==> src/rtl/cmos_capture_ctrl.sv <==
// cmos_capture_ctrl: sequences the CMOS pixel stream into the frame buffer.
// Waits for sensor init, drops warm-up frames, arms on request at a frame
// boundary, crops a fixed window into sequential buffer writes and flags
// frames whose line/row geometry does not match the expected sensor timing.
module cmos_capture_ctrl #(
  parameter int H_ACT       = 320,
  parameter int V_ACT       = 240,
  parameter int X0          = 0,
  parameter int Y0          = 0,
  parameter int WIN_W       = 320,
  parameter int WIN_H       = 240,
  parameter int SKIP_FRAMES = 10,
  parameter int ADDR_W      = 17
) (
  input  logic              CMOS_PCLK,
  input  logic              iRST_N,
  input  logic              Init_Done,
  input  logic              CMOS_VSYNC,
  input  logic              CMOS_HREF,
  input  logic              iPIX_EN,
  input  logic [7:0]        iPIX_DATA,
  input  logic              cap_start,
  input  logic              cap_mode,
  input  logic              cap_stop,
  output logic              wr_en,
  output logic [ADDR_W-1:0] wr_addr,
  output logic [7:0]        wr_data,
  output logic              frame_done,
  output logic              frame_err,
  output logic              busy,
  output logic              ready
);

  // Geometry constants folded to the 16-bit counter width.
  localparam logic [15:0] H_ACT_C = 16'(H_ACT);
  localparam logic [15:0] V_ACT_C = 16'(V_ACT);
  localparam logic [15:0] X_LO    = 16'(X0);
  localparam logic [15:0] Y_LO    = 16'(Y0);
  localparam logic [15:0] W_C     = 16'(WIN_W);
  localparam logic [15:0] H_C     = 16'(WIN_H);
  localparam logic [15:0] SKIP_C  = 16'(SKIP_FRAMES);
  localparam logic [15:0] CNT_MAX = 16'hFFFF;
  // Write index carries one extra bit: MSB set means the buffer is full.
  localparam int          IDX_W   = ADDR_W + 1;

  typedef enum logic [2:0] {
    S_WAIT_INIT,
    S_WARMUP,
    S_READY,
    S_ARMED,
    S_CAPTURE,
    S_DONE
  } state_t;

  state_t              state_q, state_d;
  logic                vsync_q, href_q;
  logic [15:0]         col_q, col_d;
  logic [15:0]         row_q, row_d;
  logic [15:0]         skip_q, skip_d;
  logic                mode_q, mode_d;
  logic                stop_q, stop_d;
  logic                err_q, err_d;
  logic [IDX_W-1:0]    idx_q, idx_d;
  logic                wr_en_q, wr_en_d;
  logic [ADDR_W-1:0]   wr_addr_q, wr_addr_d;
  logic [7:0]          wr_data_q, wr_data_d;
  logic                frame_done_q, frame_done_d;
  logic                frame_err_q, frame_err_d;
  logic                busy_q, busy_d;
  logic                ready_q, ready_d;

  logic                fs, fe, le, pix, in_win;
  logic [15:0]         col_off, row_off;

  // Sync edge events and the crop-window test for the current pixel.
  always_comb begin
    fs  = vsync_q & ~CMOS_VSYNC;
    fe  = ~vsync_q & CMOS_VSYNC;
    le  = href_q & ~CMOS_HREF;
    pix = iPIX_EN & CMOS_HREF;
    // Offsets wrap to huge values when below the window origin, so a single
    // unsigned compare covers both the lower and upper window bound.
    col_off = col_q - X_LO;
    row_off = row_q - Y_LO;
    in_win  = pix & ~CMOS_VSYNC & (col_off < W_C) & (row_off < H_C);
  end

  // Column/row position within the incoming frame, saturating at full scale.
  always_comb begin
    col_d = col_q;
    row_d = row_q;
    if (fs) begin
      col_d = '0;
      row_d = '0;
    end else if (le) begin
      col_d = '0;
      if (row_q != CNT_MAX) row_d = row_q + 16'd1;
    end else if (pix && (col_q != CNT_MAX)) begin
      col_d = col_q + 16'd1;
    end
  end

  // Capture state machine: next state, buffer writes, error tracking, outputs.
  always_comb begin
    state_d      = state_q;
    skip_d       = skip_q;
    mode_d       = mode_q;
    stop_d       = stop_q;
    err_d        = err_q;
    idx_d        = idx_q;
    wr_en_d      = 1'b0;
    wr_addr_d    = wr_addr_q;
    wr_data_d    = wr_data_q;
    frame_done_d = 1'b0;
    frame_err_d  = 1'b0;

    if (((state_q == S_ARMED) || (state_q == S_CAPTURE) || (state_q == S_DONE)) && cap_stop)
      stop_d = 1'b1;

    case (state_q)
      S_WAIT_INIT: begin
        skip_d = '0;
        stop_d = 1'b0;
        if (Init_Done) state_d = S_WARMUP;
      end

      S_WARMUP: begin
        if (fe) skip_d = skip_q + 16'd1;
        if (skip_d >= SKIP_C) state_d = S_READY;
      end

      S_READY: begin
        if (cap_start) begin
          mode_d  = cap_mode;
          state_d = S_ARMED;
        end
      end

      S_ARMED: begin
        if (cap_stop) begin
          state_d = S_READY;
        end else if (fs) begin
          idx_d     = '0;
          wr_addr_d = '0;
          err_d     = 1'b0;
          state_d   = S_CAPTURE;
        end
      end

      S_CAPTURE: begin
        if (in_win) begin
          if (!idx_q[ADDR_W]) begin
            wr_en_d   = 1'b1;
            wr_data_d = iPIX_DATA;
            wr_addr_d = idx_q[ADDR_W-1:0];
            idx_d     = idx_q + IDX_W'(1);
          end else begin
            err_d = 1'b1;
          end
        end
        if (le && (col_q != H_ACT_C)) err_d = 1'b1;
        if (pix && (col_q >= H_ACT_C)) err_d = 1'b1;
        if (fe) begin
          state_d      = S_DONE;
          frame_done_d = 1'b1;
          frame_err_d  = err_d | (row_d != V_ACT_C);
        end
      end

      S_DONE: begin
        if (mode_q && !stop_q && !cap_stop) state_d = S_ARMED;
        else                                state_d = S_READY;
      end

      default: state_d = S_WAIT_INIT;
    endcase

    if (state_d == S_READY) stop_d = 1'b0;

    // Losing sensor init aborts whatever is in progress without a frame report.
    if (!Init_Done) begin
      state_d      = S_WAIT_INIT;
      wr_en_d      = 1'b0;
      frame_done_d = 1'b0;
      frame_err_d  = 1'b0;
      skip_d       = '0;
      stop_d       = 1'b0;
    end

    busy_d  = (state_d == S_ARMED) || (state_d == S_CAPTURE) || (state_d == S_DONE);
    ready_d = (state_d == S_READY);
  end

  // State, counters and registered outputs; reset drops any frame in flight.
  always_ff @(posedge CMOS_PCLK or negedge iRST_N) begin
    if (!iRST_N) begin
      state_q      <= S_WAIT_INIT;
      vsync_q      <= 1'b1;
      href_q       <= 1'b0;
      col_q        <= '0;
      row_q        <= '0;
      skip_q       <= '0;
      mode_q       <= 1'b0;
      stop_q       <= 1'b0;
      err_q        <= 1'b0;
      idx_q        <= '0;
      wr_en_q      <= 1'b0;
      wr_addr_q    <= '0;
      wr_data_q    <= '0;
      frame_done_q <= 1'b0;
      frame_err_q  <= 1'b0;
      busy_q       <= 1'b0;
      ready_q      <= 1'b0;
    end else begin
      state_q      <= state_d;
      vsync_q      <= CMOS_VSYNC;
      href_q       <= CMOS_HREF;
      col_q        <= col_d;
      row_q        <= row_d;
      skip_q       <= skip_d;
      mode_q       <= mode_d;
      stop_q       <= stop_d;
      err_q        <= err_d;
      idx_q        <= idx_d;
      wr_en_q      <= wr_en_d;
      wr_addr_q    <= wr_addr_d;
      wr_data_q    <= wr_data_d;
      frame_done_q <= frame_done_d;
      frame_err_q  <= frame_err_d;
      busy_q       <= busy_d;
      ready_q      <= ready_d;
    end
  end

  assign wr_en      = wr_en_q;
  assign wr_addr    = wr_addr_q;
  assign wr_data    = wr_data_q;
  assign frame_done = frame_done_q;
  assign frame_err  = frame_err_q;
  assign busy       = busy_q;
  assign ready      = ready_q;

endmodule

==> config.mk <==
export PLATFORM = asap7
export DESIGN_NAME = cmos_capture_ctrl
export DESIGN_NICKNAME = d
export VERILOG_FILES = /design/src/rtl/cmos_capture_ctrl.sv
export SDC_FILE = /design/constraint.sdc
export NUM_CORES = 1
export LEC_CHECK = 0
export BUFFER_PORTS_ARGS = -buffer_cell BUFx2_ASAP7_75t_R
export CAP_MARGIN = 0
export CORE_MARGIN = 2
export CORE_UTILIZATION = 65
export CORNER = BC
export CTS_BUF_LIST = BUFx4_ASAP7_75t_R
export CTS_CLUSTER_DIAMETER = 15
export CTS_CLUSTER_SIZE = 25
export DETAILED_ROUTE_END_ITERATION = 6
export GPL_ROUTABILITY_DRIVEN = 0
export PLACE_DENSITY = 0.87
export REMOVE_ABC_BUFFERS = 1
export SKIP_CTS_REPAIR_TIMING = 1
export SLEW_MARGIN = 20
export SYNTH_ARGS = -nofsm -noshare
export SYNTH_HDL_FRONTEND = slang
export SYNTH_SLANG_ARGS = --single-unit
export TNS_END_PERCENT = 30
==> constraint.sdc <==
# times in ps, capacitances in fF
create_clock -name CMOS_PCLK -period 780 [get_ports CMOS_PCLK]
set_input_delay 39 -clock CMOS_PCLK [delete_from_list [all_inputs] [get_ports CMOS_PCLK]]
set_output_delay 39 -clock CMOS_PCLK [all_outputs]
set_load 1 [all_outputs]
==> summary.md, run 1 <==
| Metric | Value |
|---|---|
| Max Slew Vio Count | `0` |
| Dominant synthesized flop cell | `DFFASRHQNx1_ASAP7_75t_R` |
| Sequence of cells on the critical path | `INVx1, OR3x1, OR5x1, AND2x2, OR4x1, XOR2x2, AND2x2` |
| Worst hold slack across all endpoints | `roughly 6 ps` |
| Psw | `0.09984 mW` |
| Count of cell types in the netlist | `37` |
| Share of synthesized area occupied by flip-flops and latches | `a little under half` |
| Crit path max-delay family | `simple AND/OR/NAND/NOR gates` |
| Clock tree from TritonCTS | `built` |
| Antenna viol nets, final | `0` |
| Cell chosen for the clock root | `BUFx4_ASAP7_75t_R` |
| Clock Sink Count | `approximately 100` |
| Sequential share of power | `around half` |
| Full die area | `around 240 um2` |
| Remaining global-route overflow | `0` |
| Placed Area | `~95 um2` |
| Total wire length | `around 1600 um` |
| Kind of start point of the critical path | `flip-flop` |
| Maximum vdd drop | `about 0.0012 V` |
| Detailed-route via count | `6125` |
| DP Wirelength | `approximately 1200 um` |
| Kind of critical path | `reg -> reg` |
| Number of global-route vias before repair | `roughly 5.5k` |
| Placement Rows | `between 40 and 50` |
| Cells after synthesis | `roughly 620` |
| Worst hold path type | `in -> reg` |
| Ratio of final minimum period to clock period | `48.69%` |
| Final net count | `~770` |
| CP max stage cell | `OR5x1_ASAP7_75t_R` |
| Average via count per standard cell | `approximately 7.3` |
| Setup repair after global routing missed its margin | `no` |
| P_leak | `approximately 48 nW` |
| Area of the core | `130.4 um2` |
| Buffers & Inverters on Critical Path | `1` |
| Area of all placed cells without fillers | `between 90 and 100 um2` |
| Most frequent cells in the layout | `104 x DFFASRHQNx1_ASAP7_75t_R, 104 x TIEHIx1_ASAP7_75t_R, 67 x INVx1_ASAP7_75t_R, 51 x OR3x1_ASAP7_75t_R, 50 x BUFx2_ASAP7_75t_R` |
| Maximum number of buffers from clock root to sink | `2` |
| Filler cells | `roughly 650` |
| Final clock skew | `around 3.7 ps` |
| Outcome | `finished clean` |
| Critical Path Sink Type | `flip-flop` |
| Post-layout minimum cycle time | `between 300 and 400 ps` |
| Maximum number of pins on one net before global-route repair | `58` |
| Overall die width | `~16 um` |
| Mean area per synthesized cell | `0.1416 um2` |
| Number of max-cap violations | `0` |
| Ratio of cells with drive above 1 in the final layout | `23.18%` |
| CP peak stage delay | `between 80 and 90 ps` |
| Setup violation total in the final timing report | `0` |
| Clock transition at the registers of the reported paths | `about 22 ps` |
| Part of the total power dissipated in combinational logic | `a little over an eighth` |
| Hold Vio Cnt, Final | `0` |
| Power per unit of standard cell area | `~3000 mW/mm2` |
| Cell repeated most along the worst path | `AND2x2_ASAP7_75t_R` |
| Mapped cell area | `87.51 um2` |
| Switching share of total power | `around a third` |
| Average wire per standard cell | `1.889 um` |
| Max FO, Critical Path | `28` |
| Layout Area Growth over Synthesis | `11.25%` |
| Source-to-sink clock delay at the later pin of the worst-skew pair | `50 ps` |
| CP Data Arrival Time | `416 ps` |
| Total global-route track usage | `between 7 and 8%` |
| Overall die height | `15.60 um` |
| Remaining design rule violation count | `0` |
| Number of buffers created by CTS | `9` |
| Achievable clock frequency | `about 2.6 GHz` |
| Post-route setup TNS | `0 ps` |
| Multi-input gate area | `between 40 and 50 um2` |
| Register bit count reported by yosys | `~100` |
| Starting density of the core | `around 67%` |
| Initial DRC count | `206` |
| Final core area utilization | `between 70% and 80%` |
| Global-route wire length before repair | `approximately 2600 um` |
| Number of warnings reported in the yosys synthesis log | `1` |
| Number of placed I/O pins | `between 40 and 50` |
| FFs w/ async S/R, synth | `100.0%` |
| Least-Margin Pin Slew | `~220 ps` |
| Tightest slew margin relative to the limit | `32.60%` |
| Seq. cell area | `39.42 um2` |
| Port Buffer Count | `46` |
| Initial DRT Pass Iterations | `4` |
| Internal power contribution | `about 0.19 mW` |
| Required time at the worst-slack endpoint | `about 820 ps` |
| Number of antenna diodes | `0` |
| Clock network fraction of design power | `around a third` |
| H-tree lvl count | `3` |
-- worst register-to-register path, stage by stage, from the launching register on --
cell and delay, ps:
DFFASRHQNx1_ASAP7_75t_R 60, INVx1_ASAP7_75t_R 24, OR3x1_ASAP7_75t_R 54, OR5x1_ASAP7_75t_R 83
AND2x2_ASAP7_75t_R 63, OR4x1_ASAP7_75t_R 42, XOR2x2_ASAP7_75t_R 28, AND2x2_ASAP7_75t_R 14
-- logic make-up after synthesis --
family | Yosys count | synth area share (%)
other cells | 1 | 0.04998
buf+inv | 99 | 6.198
simple gates | 264 | 28.59
compound gates | 131 | 16.63
xor+xnor | 19 | 3.482
flops | 104 | 45.05
-- metal layers --
metal | vias to the layer above | track usage [%] | wire, um
M1 | 2323 | - | -
M2 | 3328 | 18.84 | 576
M3 | 428 | 15.83 | 798
M4 | 46 | 1.397 | 160
M5 | 0 | 2.438 | 49
M6 | 0 | 0 | 0
M7 | - | 0.02331 | 0
-- path summary, 6_finish.rpt --
kind,startpoint,endpoint,slack [ps],cells after the start
worst max-delay path,state_q[0],idx_q[3],400,7
worst min-delay path,CMOS_HREF,href_q,6,2
worst max register to register,state_q[0],idx_q[3],400,7
worst min register to register,wr_addr[3],wr_addr[3],38,1
max in group asynchronous,iRST_N,skip_q[10],665,2
min in group asynchronous,iRST_N,wr_addr[14],16,1
-- state kept, by name, indices dropped and copies added (netlist names) --
name,count
busy,1
col_q,16
err_q,1
frame_done,1
frame_err,1
href_q,1
idx_q,18
mode_q,1
ready,1
row_q,16
skip_q,16
state_q,3
stop_q,1
vsync_q,1
wr_addr,17
wr_data,8
wr_en,1
-- synthesized netlist by cell type (2+ instances only) --
cell                     number  area share, %
AOI21x1_ASAP7_75t_R           8            1.1
AO221x1_ASAP7_75t_R           2           0.33
OA211x2_ASAP7_75t_R          12            1.6
AO21x1_ASAP7_75t_R           40            4.0
OR2x2_ASAP7_75t_R            21            2.1
OR4x1_ASAP7_75t_R            26            3.0
AND4x1_ASAP7_75t_R            8           0.93
AO32x1_ASAP7_75t_R            7           0.93
NOR2x1_ASAP7_75t_R           20            2.0
OAI21x1_ASAP7_75t_R          41            5.5
XNOR2x2_ASAP7_75t_R          10            1.8
OR2x4_ASAP7_75t_R             2           0.27
BUFx6f_ASAP7_75t_R            2           0.33
OAI22x1_ASAP7_75t_R           3           0.50
OA31x2_ASAP7_75t_R            2           0.50
OR5x1_ASAP7_75t_R            14            1.9
OA21x2_ASAP7_75t_R           12            1.4
NOR3x1_ASAP7_75t_R            7            1.3
OR3x1_ASAP7_75t_R            51            5.1
INVx1_ASAP7_75t_R            67            3.3
NAND3x1_ASAP7_75t_R           3           0.55
AND3x1_ASAP7_75t_R           41            4.1
AND2x2_ASAP7_75t_R           35            3.5
BUFx2_ASAP7_75t_R            29            2.4
NAND2x1_ASAP7_75t_R          28            2.8
DFFASRHQNx1_ASAP7_75t_R     104             45
AND5x1_ASAP7_75t_R            5           0.67
XOR2x2_ASAP7_75t_R            9            1.6
-- area by class of cell --
class,count,area share [%]
Clock inverter,6,0.7488
Timing Repair Buffer,51,3.834
Tie cell,104,4.673
Sequential cell,104,40.50
Multi-Input combinational cell,414,43.78
Clock buffer,9,0.9435
Inverter,67,3.010
Tap cell,84,2.516
-- power groups by stage --
stage | combinational, mW | sequential [mW] | clock, mW
2_1_floorplan | 0.0261 | 0.151 | 0
3_3_place_gp | 0.0376 | 0.152 | 0
3_5_place_dp | 0.0380 | 0.152 | 0
4_1_cts | 0.0381 | 0.148 | 0.102
5_1_grt | 0.0409 | 0.148 | 0.109
6_report | 0.0386 | 0.148 | 0.102
-- through the flow --
stage               cells  worst slack (ps)  power, mW
floorplan             689             440.0     0.1771
global placement      820             417.0     0.1895
detailed placement    820             407.5     0.1903
CTS                   835             403.9     0.2885
global route          839             390.4     0.2984
finish                839             400.2     0.2883
Power figures use the tool's default switching activity.
==> inputs of run 2 (changes only) <==
--- a/config.mk
+++ b/config.mk
@@ -8,14 +8,14 @@
 export BUFFER_PORTS_ARGS = -buffer_cell BUFx2_ASAP7_75t_R
 export CAP_MARGIN = 0
 export CORE_MARGIN = 2
-export CORE_UTILIZATION = 65
+export CORE_UTILIZATION = 62
 export CORNER = BC
 export CTS_BUF_LIST = BUFx4_ASAP7_75t_R
 export CTS_CLUSTER_DIAMETER = 15
 export CTS_CLUSTER_SIZE = 25
 export DETAILED_ROUTE_END_ITERATION = 6
 export GPL_ROUTABILITY_DRIVEN = 0
-export PLACE_DENSITY = 0.87
+export PLACE_DENSITY = 0.83
 export REMOVE_ABC_BUFFERS = 1
 export SKIP_CTS_REPAIR_TIMING = 1
 export SLEW_MARGIN = 20
==> constraint.sdc (replaced) <==
# times in ps, capacitances in fF
create_clock -name CMOS_PCLK -period 350 [get_ports CMOS_PCLK]
set_input_delay 17.5 -clock CMOS_PCLK [delete_from_list [all_inputs] [get_ports CMOS_PCLK]]
set_output_delay 17.5 -clock CMOS_PCLK [all_outputs]
set_load 1 [all_outputs]
==> summary.md, run 2 (synthesis results as in run 1) <==
| Metric | Value |
|---|---|
| Worst hold path type | `in -> async` |
| Kind of start point of the critical path | `flip-flop` |
| Total wire length | `1660 um (+4.7%)` |
| Clock transition at the registers of the reported paths | `23 ps (about the same)` |
| Remaining global-route overflow | `0 (unchanged)` |
| CP Data Arrival Time | `337 ps (-79 ps)` |
| Setup repair after global routing missed its margin | `no` |
| Clock Sink Count | `104 (unchanged)` |
| Number of buffers created by CTS | `9 (unchanged)` |
| Worst hold slack across all endpoints | `-0.7584 ps (-6.761 ps)` |
| Total global-route track usage | `8.048% (+0.16 points)` |
| Final net count | `795 (+3.5%)` |
| Power per unit of standard cell area | `6542 mW/mm2 (+120%)` |
| FF-to-FF End | `frame_err` |
| Number of placed I/O pins | `47 (unchanged)` |
| Achievable clock frequency | `3.446 GHz (+31%)` |
| Ratio of cells with drive above 1 in the final layout | `25.93% (+2.7 points)` |
| Overall die height | `15.88 um (+1.8%)` |
| Initial DRT Pass Iterations | `4 (unchanged)` |
| Starting density of the core | `63.74% (-3.4 points)` |
| Hold Vio Cnt, Final | `5 (+5)` |
| Max FO, Critical Path | `10 (-64%)` |
| Remaining design rule violation count | `0 (unchanged)` |
| DP Wirelength | `1241 um (+4.5%)` |
| H-tree lvl count | `3 (unchanged)` |
| Ratio of final minimum period to clock period | `82.91% (+34 points)` |
| Final core area utilization | `72.48% (-2.2 points)` |
| Source-to-sink clock delay at the later pin of the worst-skew pair | `51 ps (about the same)` |
| Largest register FFs | `18 (unchanged)` |
| Filler cells | `686 (+6.0%)` |
| Reg2reg start | `row_q[1]` |
| Port Buffer Count | `46 (unchanged)` |
| Most frequent cells in the layout | `104 x DFFASRHQNx1_ASAP7_75t_R, 104 x TIEHIx1_ASAP7_75t_R, 71 x BUFx2_ASAP7_75t_R, 67 x INVx1_ASAP7_75t_R, 51 x OR3x1_ASAP7_75t_R` |
| Register with the highest flop count | `idx_q` |
| Worst setup slack before clock tree synthesis | `66.12 ps (-341.4 ps)` |
| Layout Area Growth over Synthesis | `13.71%` |
| Placement Rows | `43 (+2.4%)` |
| Full die area | `252.2 um2 (+3.6%)` |
| Required time at the worst-slack endpoint | `397 ps (-420 ps)` |
| Maximum number of pins on one net before global-route repair | `44 (-24%)` |
| Post-route setup TNS | `0 ps (unchanged)` |
| Path depth of the worst reg2reg path | `7 (unchanged)` |
| P_leak | `50.26 nW (+3.7%)` |
| Kind of critical path | `reg -> reg` |
| Multi-input gate area | `42.62 um2 (unchanged)` |
| Violated checks | `hold timing` |
| Tightest slew margin relative to the limit | `51.27% (+19 points)` |
| Final clock skew | `3.546 ps (-0.1891 ps)` |
| Maximum vdd drop | `0.003122 V (+150%)` |
| CP endpoint | `frame_err` |
| Number of max-cap violations | `0 (unchanged)` |
| Area of the core | `137.3 um2 (+5.3%)` |
| Seq. cell area | `39.42 um2 (unchanged)` |
| Setup violation total in the final timing report | `0 (unchanged)` |
| Number of global-route vias before repair | `5597 (+0.97%)` |
| Overall die width | `15.88 um (+1.8%)` |
| Maximum number of buffers from clock root to sink | `2 (unchanged)` |
| Worst setup startpoint | `row_q[1]` |
| Least-Margin Pin Slew | `155.9 ps (-59.76 ps)` |
| Number of antenna diodes | `0 (unchanged)` |
| Max Slew Vio Count | `0 (unchanged)` |
| Post-layout minimum cycle time | `290.2 ps (-89.56 ps)` |
| Average wire per standard cell | `1.910 um (+1.1%)` |
| Outcome | `finished, violations left` |
| Global-route wire length before repair | `2690 um (+2.4%)` |
| Average via count per standard cell | `7.379 (+1.1%)` |
| Critical Path Sink Type | `flip-flop` |
| Cell chosen for the clock root | `BUFx4_ASAP7_75t_R` |
| FF-to-FF setup slack | `60 ps (-340 ps)` |
| Clock tree from TritonCTS | `built` |
| Detailed-route via count | `6412 (+4.7%)` |
| Antenna viol nets, final | `0 (unchanged)` |
| Post-route setup slack | `59.81 ps (-340.4 ps)` |
| Initial DRC count | `204 (-0.97%)` |
-- run 2: layout make-up --
cell class / count / share of cell area [%]
clock buffers: 9 / 0.9231
clock inverters: 7 / 0.7766
inverters: 67 / 2.945
multi-input cells: 414 / 42.83
flip-flops and latches: 104 / 39.62
well taps: 86 / 2.520
tie cells: 104 / 4.571
repair buffers: 78 / 5.817
-- run 2: metrics by stage --
step / cells / instance area (um2) / hold slack [ps] / power [mW]
3_5_place_dp: 828 / 95.99 / 27.20 / 0.4245
3_3_place_gp: 828 / 95.99 / 27.13 / 0.4224
6_report: 869 / 99.51 / -0.7584 / 0.6510
2_1_floorplan: 689 / 89.52 / -8.292 / 0.3946
4_1_cts: 844 / 97.69 / -29.40 / 0.6466
5_1_grt: 869 / 99.51 / 0.1274 / 0.6733
-- run 2: layer usage --
metal | vias up | wire length [um] | GRT usage [%]
M4 | 52 | 176 | 1.643
M7 | - | 0 | 0
M2 | 3519 | 575 | 18.53
M3 | 459 | 849 | 16.41
M1 | 2378 | - | -
M5 | 2 | 58 | 2.711
M6 | 2 | 0 | 0
-- run 2: worst min-delay path by stage --
stage	cells after the start	endpoint
global route	4	wr_data[3]
detailed placement	1	vsync_q
finish	2	idx_q[16]
CTS	1	vsync_q
global placement	1	href_q
floorplan	0	vsync_q
-- run 2: worst max-delay path, stage by stage (launching register included) --
cell and delay (ps):
DFFASRHQNx1_ASAP7_75t_R 61, OR5x1_ASAP7_75t_R 60, OR5x1_ASAP7_75t_R 40, OA211x2_ASAP7_75t_R 28, AO221x1_ASAP7_75t_R 22, OR4x1_ASAP7_75t_R 26, OR5x1_ASAP7_75t_R 31, OA21x2_ASAP7_75t_R 17
-- run 2: power by group --
group / switching (mW) / leakage [nW] / internal, mW
registers: 0.0193 / 11.3 / 0.310
clock network: 0.156 / 1.08 / 0.0735
logic: 0.0518 / 37.9 / 0.0399
==> inputs of run 3 (changes only) <==
==> constraint.sdc (replaced) <==
# times in ps, capacitances in fF
create_clock -name CMOS_PCLK -period 270 [get_ports CMOS_PCLK]
set_input_delay 13.5 -clock CMOS_PCLK [delete_from_list [all_inputs] [get_ports CMOS_PCLK]]
set_output_delay 13.5 -clock CMOS_PCLK [all_outputs]
set_load 1 [all_outputs]
==> summary.md, run 3 (synthesis results as in run 1) <==
| Metric | Value |
|---|---|
| H-tree lvl count | `3 (unchanged)` |
| Achievable clock frequency | `3.843 GHz (+12%)` |
| Post-placement cell count | `863 (+4.2%)` |
| Internal power contribution | `0.5754 mW (+36%)` |
| Outcome | `finished clean` |
| DP Wirelength | `1306 um (+5.2%)` |
| Critical Path Sink Type | `flip-flop` |
| Max Slew Vio Count | `0 (unchanged)` |
| Most frequent cells in the layout | `104 x DFFASRHQNx1_ASAP7_75t_R, 104 x TIEHIx1_ASAP7_75t_R, 77 x BUFx2_ASAP7_75t_R, 67 x INVx1_ASAP7_75t_R, 51 x OR3x1_ASAP7_75t_R` |
| Switching share of total power | `32.83% (-2.1 points)` |
| Maximum number of buffers from clock root to sink | `2 (unchanged)` |
| CP Data Arrival Time | `308 ps (-29 ps)` |
| Number of antenna diodes | `0 (unchanged)` |
| Worst hold path type | `in -> reg` |
| Clock tree from TritonCTS | `built` |
| Maximum number of pins on one net before global-route repair | `47 (+6.8%)` |
| Number of buffers created by CTS | `9 (unchanged)` |
| Number of placed I/O pins | `47 (unchanged)` |
| Area of the core | `137.3 um2 (unchanged)` |
| Full die area | `252.2 um2 (unchanged)` |
| Max FO, Critical Path | `5 (-5)` |
| Antenna viol nets, final | `0 (unchanged)` |
| Tightest slew margin relative to the limit | `50.49% (-0.78 points)` |
| P_leak | `55.36 nW (+10%)` |
| Initial DRC count | `191 (-6.4%)` |
| Layout Area Growth over Synthesis | `17.51%` |
| Placed Area | `99.11 um2 (+3.3%)` |
| Post-layout minimum cycle time | `260.2 ps (-29.96 ps)` |
| Global-route wire length before repair | `2765 um (+2.8%)` |
| Ratio of final minimum period to clock period | `96.38% (+13 points)` |
| Clock transition at the registers of the reported paths | `21 ps (-2 ps)` |
| Power per unit of standard cell area | `8331 mW/mm2 (+27%)` |
| Ratio of cells with drive above 1 in the final layout | `29.53% (+3.6 points)` |
| Detailed-route via count | `6535 (+1.9%)` |
| Starting density of the core | `63.74% (unchanged)` |
| Total wire length | `1745 um (+5.1%)` |
| Final core area utilization | `74.90% (+2.4 points)` |
| Setup violation total in the final timing report | `0 (unchanged)` |
| Part of the total power dissipated in combinational logic | `16.0% (+1.9 points)` |
| Number of global-route vias before repair | `5792 (+3.5%)` |
| Average via count per standard cell | `7.189 (-2.6%)` |
| Clock network fraction of design power | `34.8% (-0.5 points)` |
| Placement Rows | `43 (unchanged)` |
| Port Buffer Count | `46 (unchanged)` |
| Setup repair after global routing missed its margin | `no` |
| Final net count | `836 (+5.2%)` |
| Psw | `0.2812 mW (+24%)` |
| Remaining design rule violation count | `0 (unchanged)` |
| Least-Margin Pin Slew | `158.4 ps (+2.508 ps)` |
| Final clock skew | `3.585 ps (+0.03906 ps)` |
| Cell chosen for the clock root | `BUFx4_ASAP7_75t_R` |
| PnR Total Power | `0.8567 mW (+32%)` |
| Final non-filler cell total | `909 (+4.6%)` |
| Sequential share of power | `49.2% (-1.4 points)` |
| Maximum vdd drop | `0.004059 V (+30%)` |
| Worst hold slack across all endpoints | `2.481 ps (+3.239 ps)` |
| Average wire per standard cell | `1.920 um (+0.49%)` |
| Initial DRT Pass Iterations | `3 (-1)` |
| Source-to-sink clock delay at the later pin of the worst-skew pair | `50 ps (about the same)` |
| Total global-route track usage | `8.219% (+0.17 points)` |
| Hold Vio Cnt, Final | `0 (-5)` |
| Overall die width | `15.88 um (unchanged)` |
| Required time at the worst-slack endpoint | `317 ps (-79 ps)` |
| Kind of critical path | `reg -> reg` |
| Largest register FFs | `18 (unchanged)` |
| Clock Sink Count | `104 (unchanged)` |
| Number of max-cap violations | `0 (unchanged)` |
| Area of all placed cells without fillers | `102.8 um2 (+3.3%)` |
| Remaining global-route overflow | `0 (unchanged)` |
| Overall die height | `15.88 um (unchanged)` |
| Kind of start point of the critical path | `flip-flop` |
| Register with the highest flop count | `idx_q` |
## run 3: critical path: stages, from the launching register on
cell and delay [ps]:
DFFASRHQNx1_ASAP7_75t_R 55, OR5x2_ASAP7_75t_R 43, OR5x1_ASAP7_75t_R 34, OA211x2_ASAP7_75t_R 29
AO221x1_ASAP7_75t_R 24, OR4x1_ASAP7_75t_R 26, OR5x1_ASAP7_75t_R 30, OA21x2_ASAP7_75t_R 17
## run 3: power by group through the flow
stage / Combinational [mW] / Clock, mW / Sequential [mW]
2_1_floorplan: 0.0754 / 0 / 0.436
3_3_place_gp: 0.125 / 0 / 0.433
3_5_place_dp: 0.127 / 0 / 0.433
4_1_cts: 0.127 / 0.300 / 0.421
5_1_grt: 0.145 / 0.315 / 0.422
6_report: 0.137 / 0.298 / 0.421
## run 3: stage by stage
step,worst slack (ps),setup TNS (ps)
2_1_floorplan,-70.03,-985.6
3_3_place_gp,18.61,0
3_5_place_dp,14.23,0
4_1_cts,11.07,0
5_1_grt,6.634,0
6_report,9.767,0
## run 3: path summary, 6_finish.rpt
path | start | end | slack [ps] | cells after the start
setup / recovery | row_q[4] | frame_err | 10 | 7
hold / removal | iPIX_EN | col_q[14] | 2 | 3
setup reg to reg | row_q[4] | frame_err | 10 | 7
hold reg to reg | wr_addr[6] | wr_addr[6] | 38 | 1
max in group asynchronous | iRST_N | row_q[10] | 172 | 4
min in group asynchronous | iRST_N | row_q[15] | 7 | 3
## run 3: area by class of cell
type / instances / area, um2
Multi-Input combinational cell: 414 / 42.62
Clock buffer: 12 / 1.225
Fill cell: 665 / 34.47
Tap cell: 86 / 2.508
Sequential cell: 104 / 39.42
Clock inverter: 3 / 0.2333
Inverter: 67 / 2.931
Timing Repair Buffer: 119 / 9.346
Tie cell: 104 / 4.549
## run 3: routing by layer
| layer | global-route usage (%) | vias to the layer above | routed length (um) |
|---|---|---|---|
| M4 | 2.197 | 50 | 190 |
| M3 | 17.38 | 450 | 906 |
| M7 | 0 | - | 0 |
| M6 | 0 | 0 | 0 |
| M5 | 1.731 | 0 | 53 |
| M1 | - | 2459 | - |
| M2 | 18.61 | 3576 | 594 |
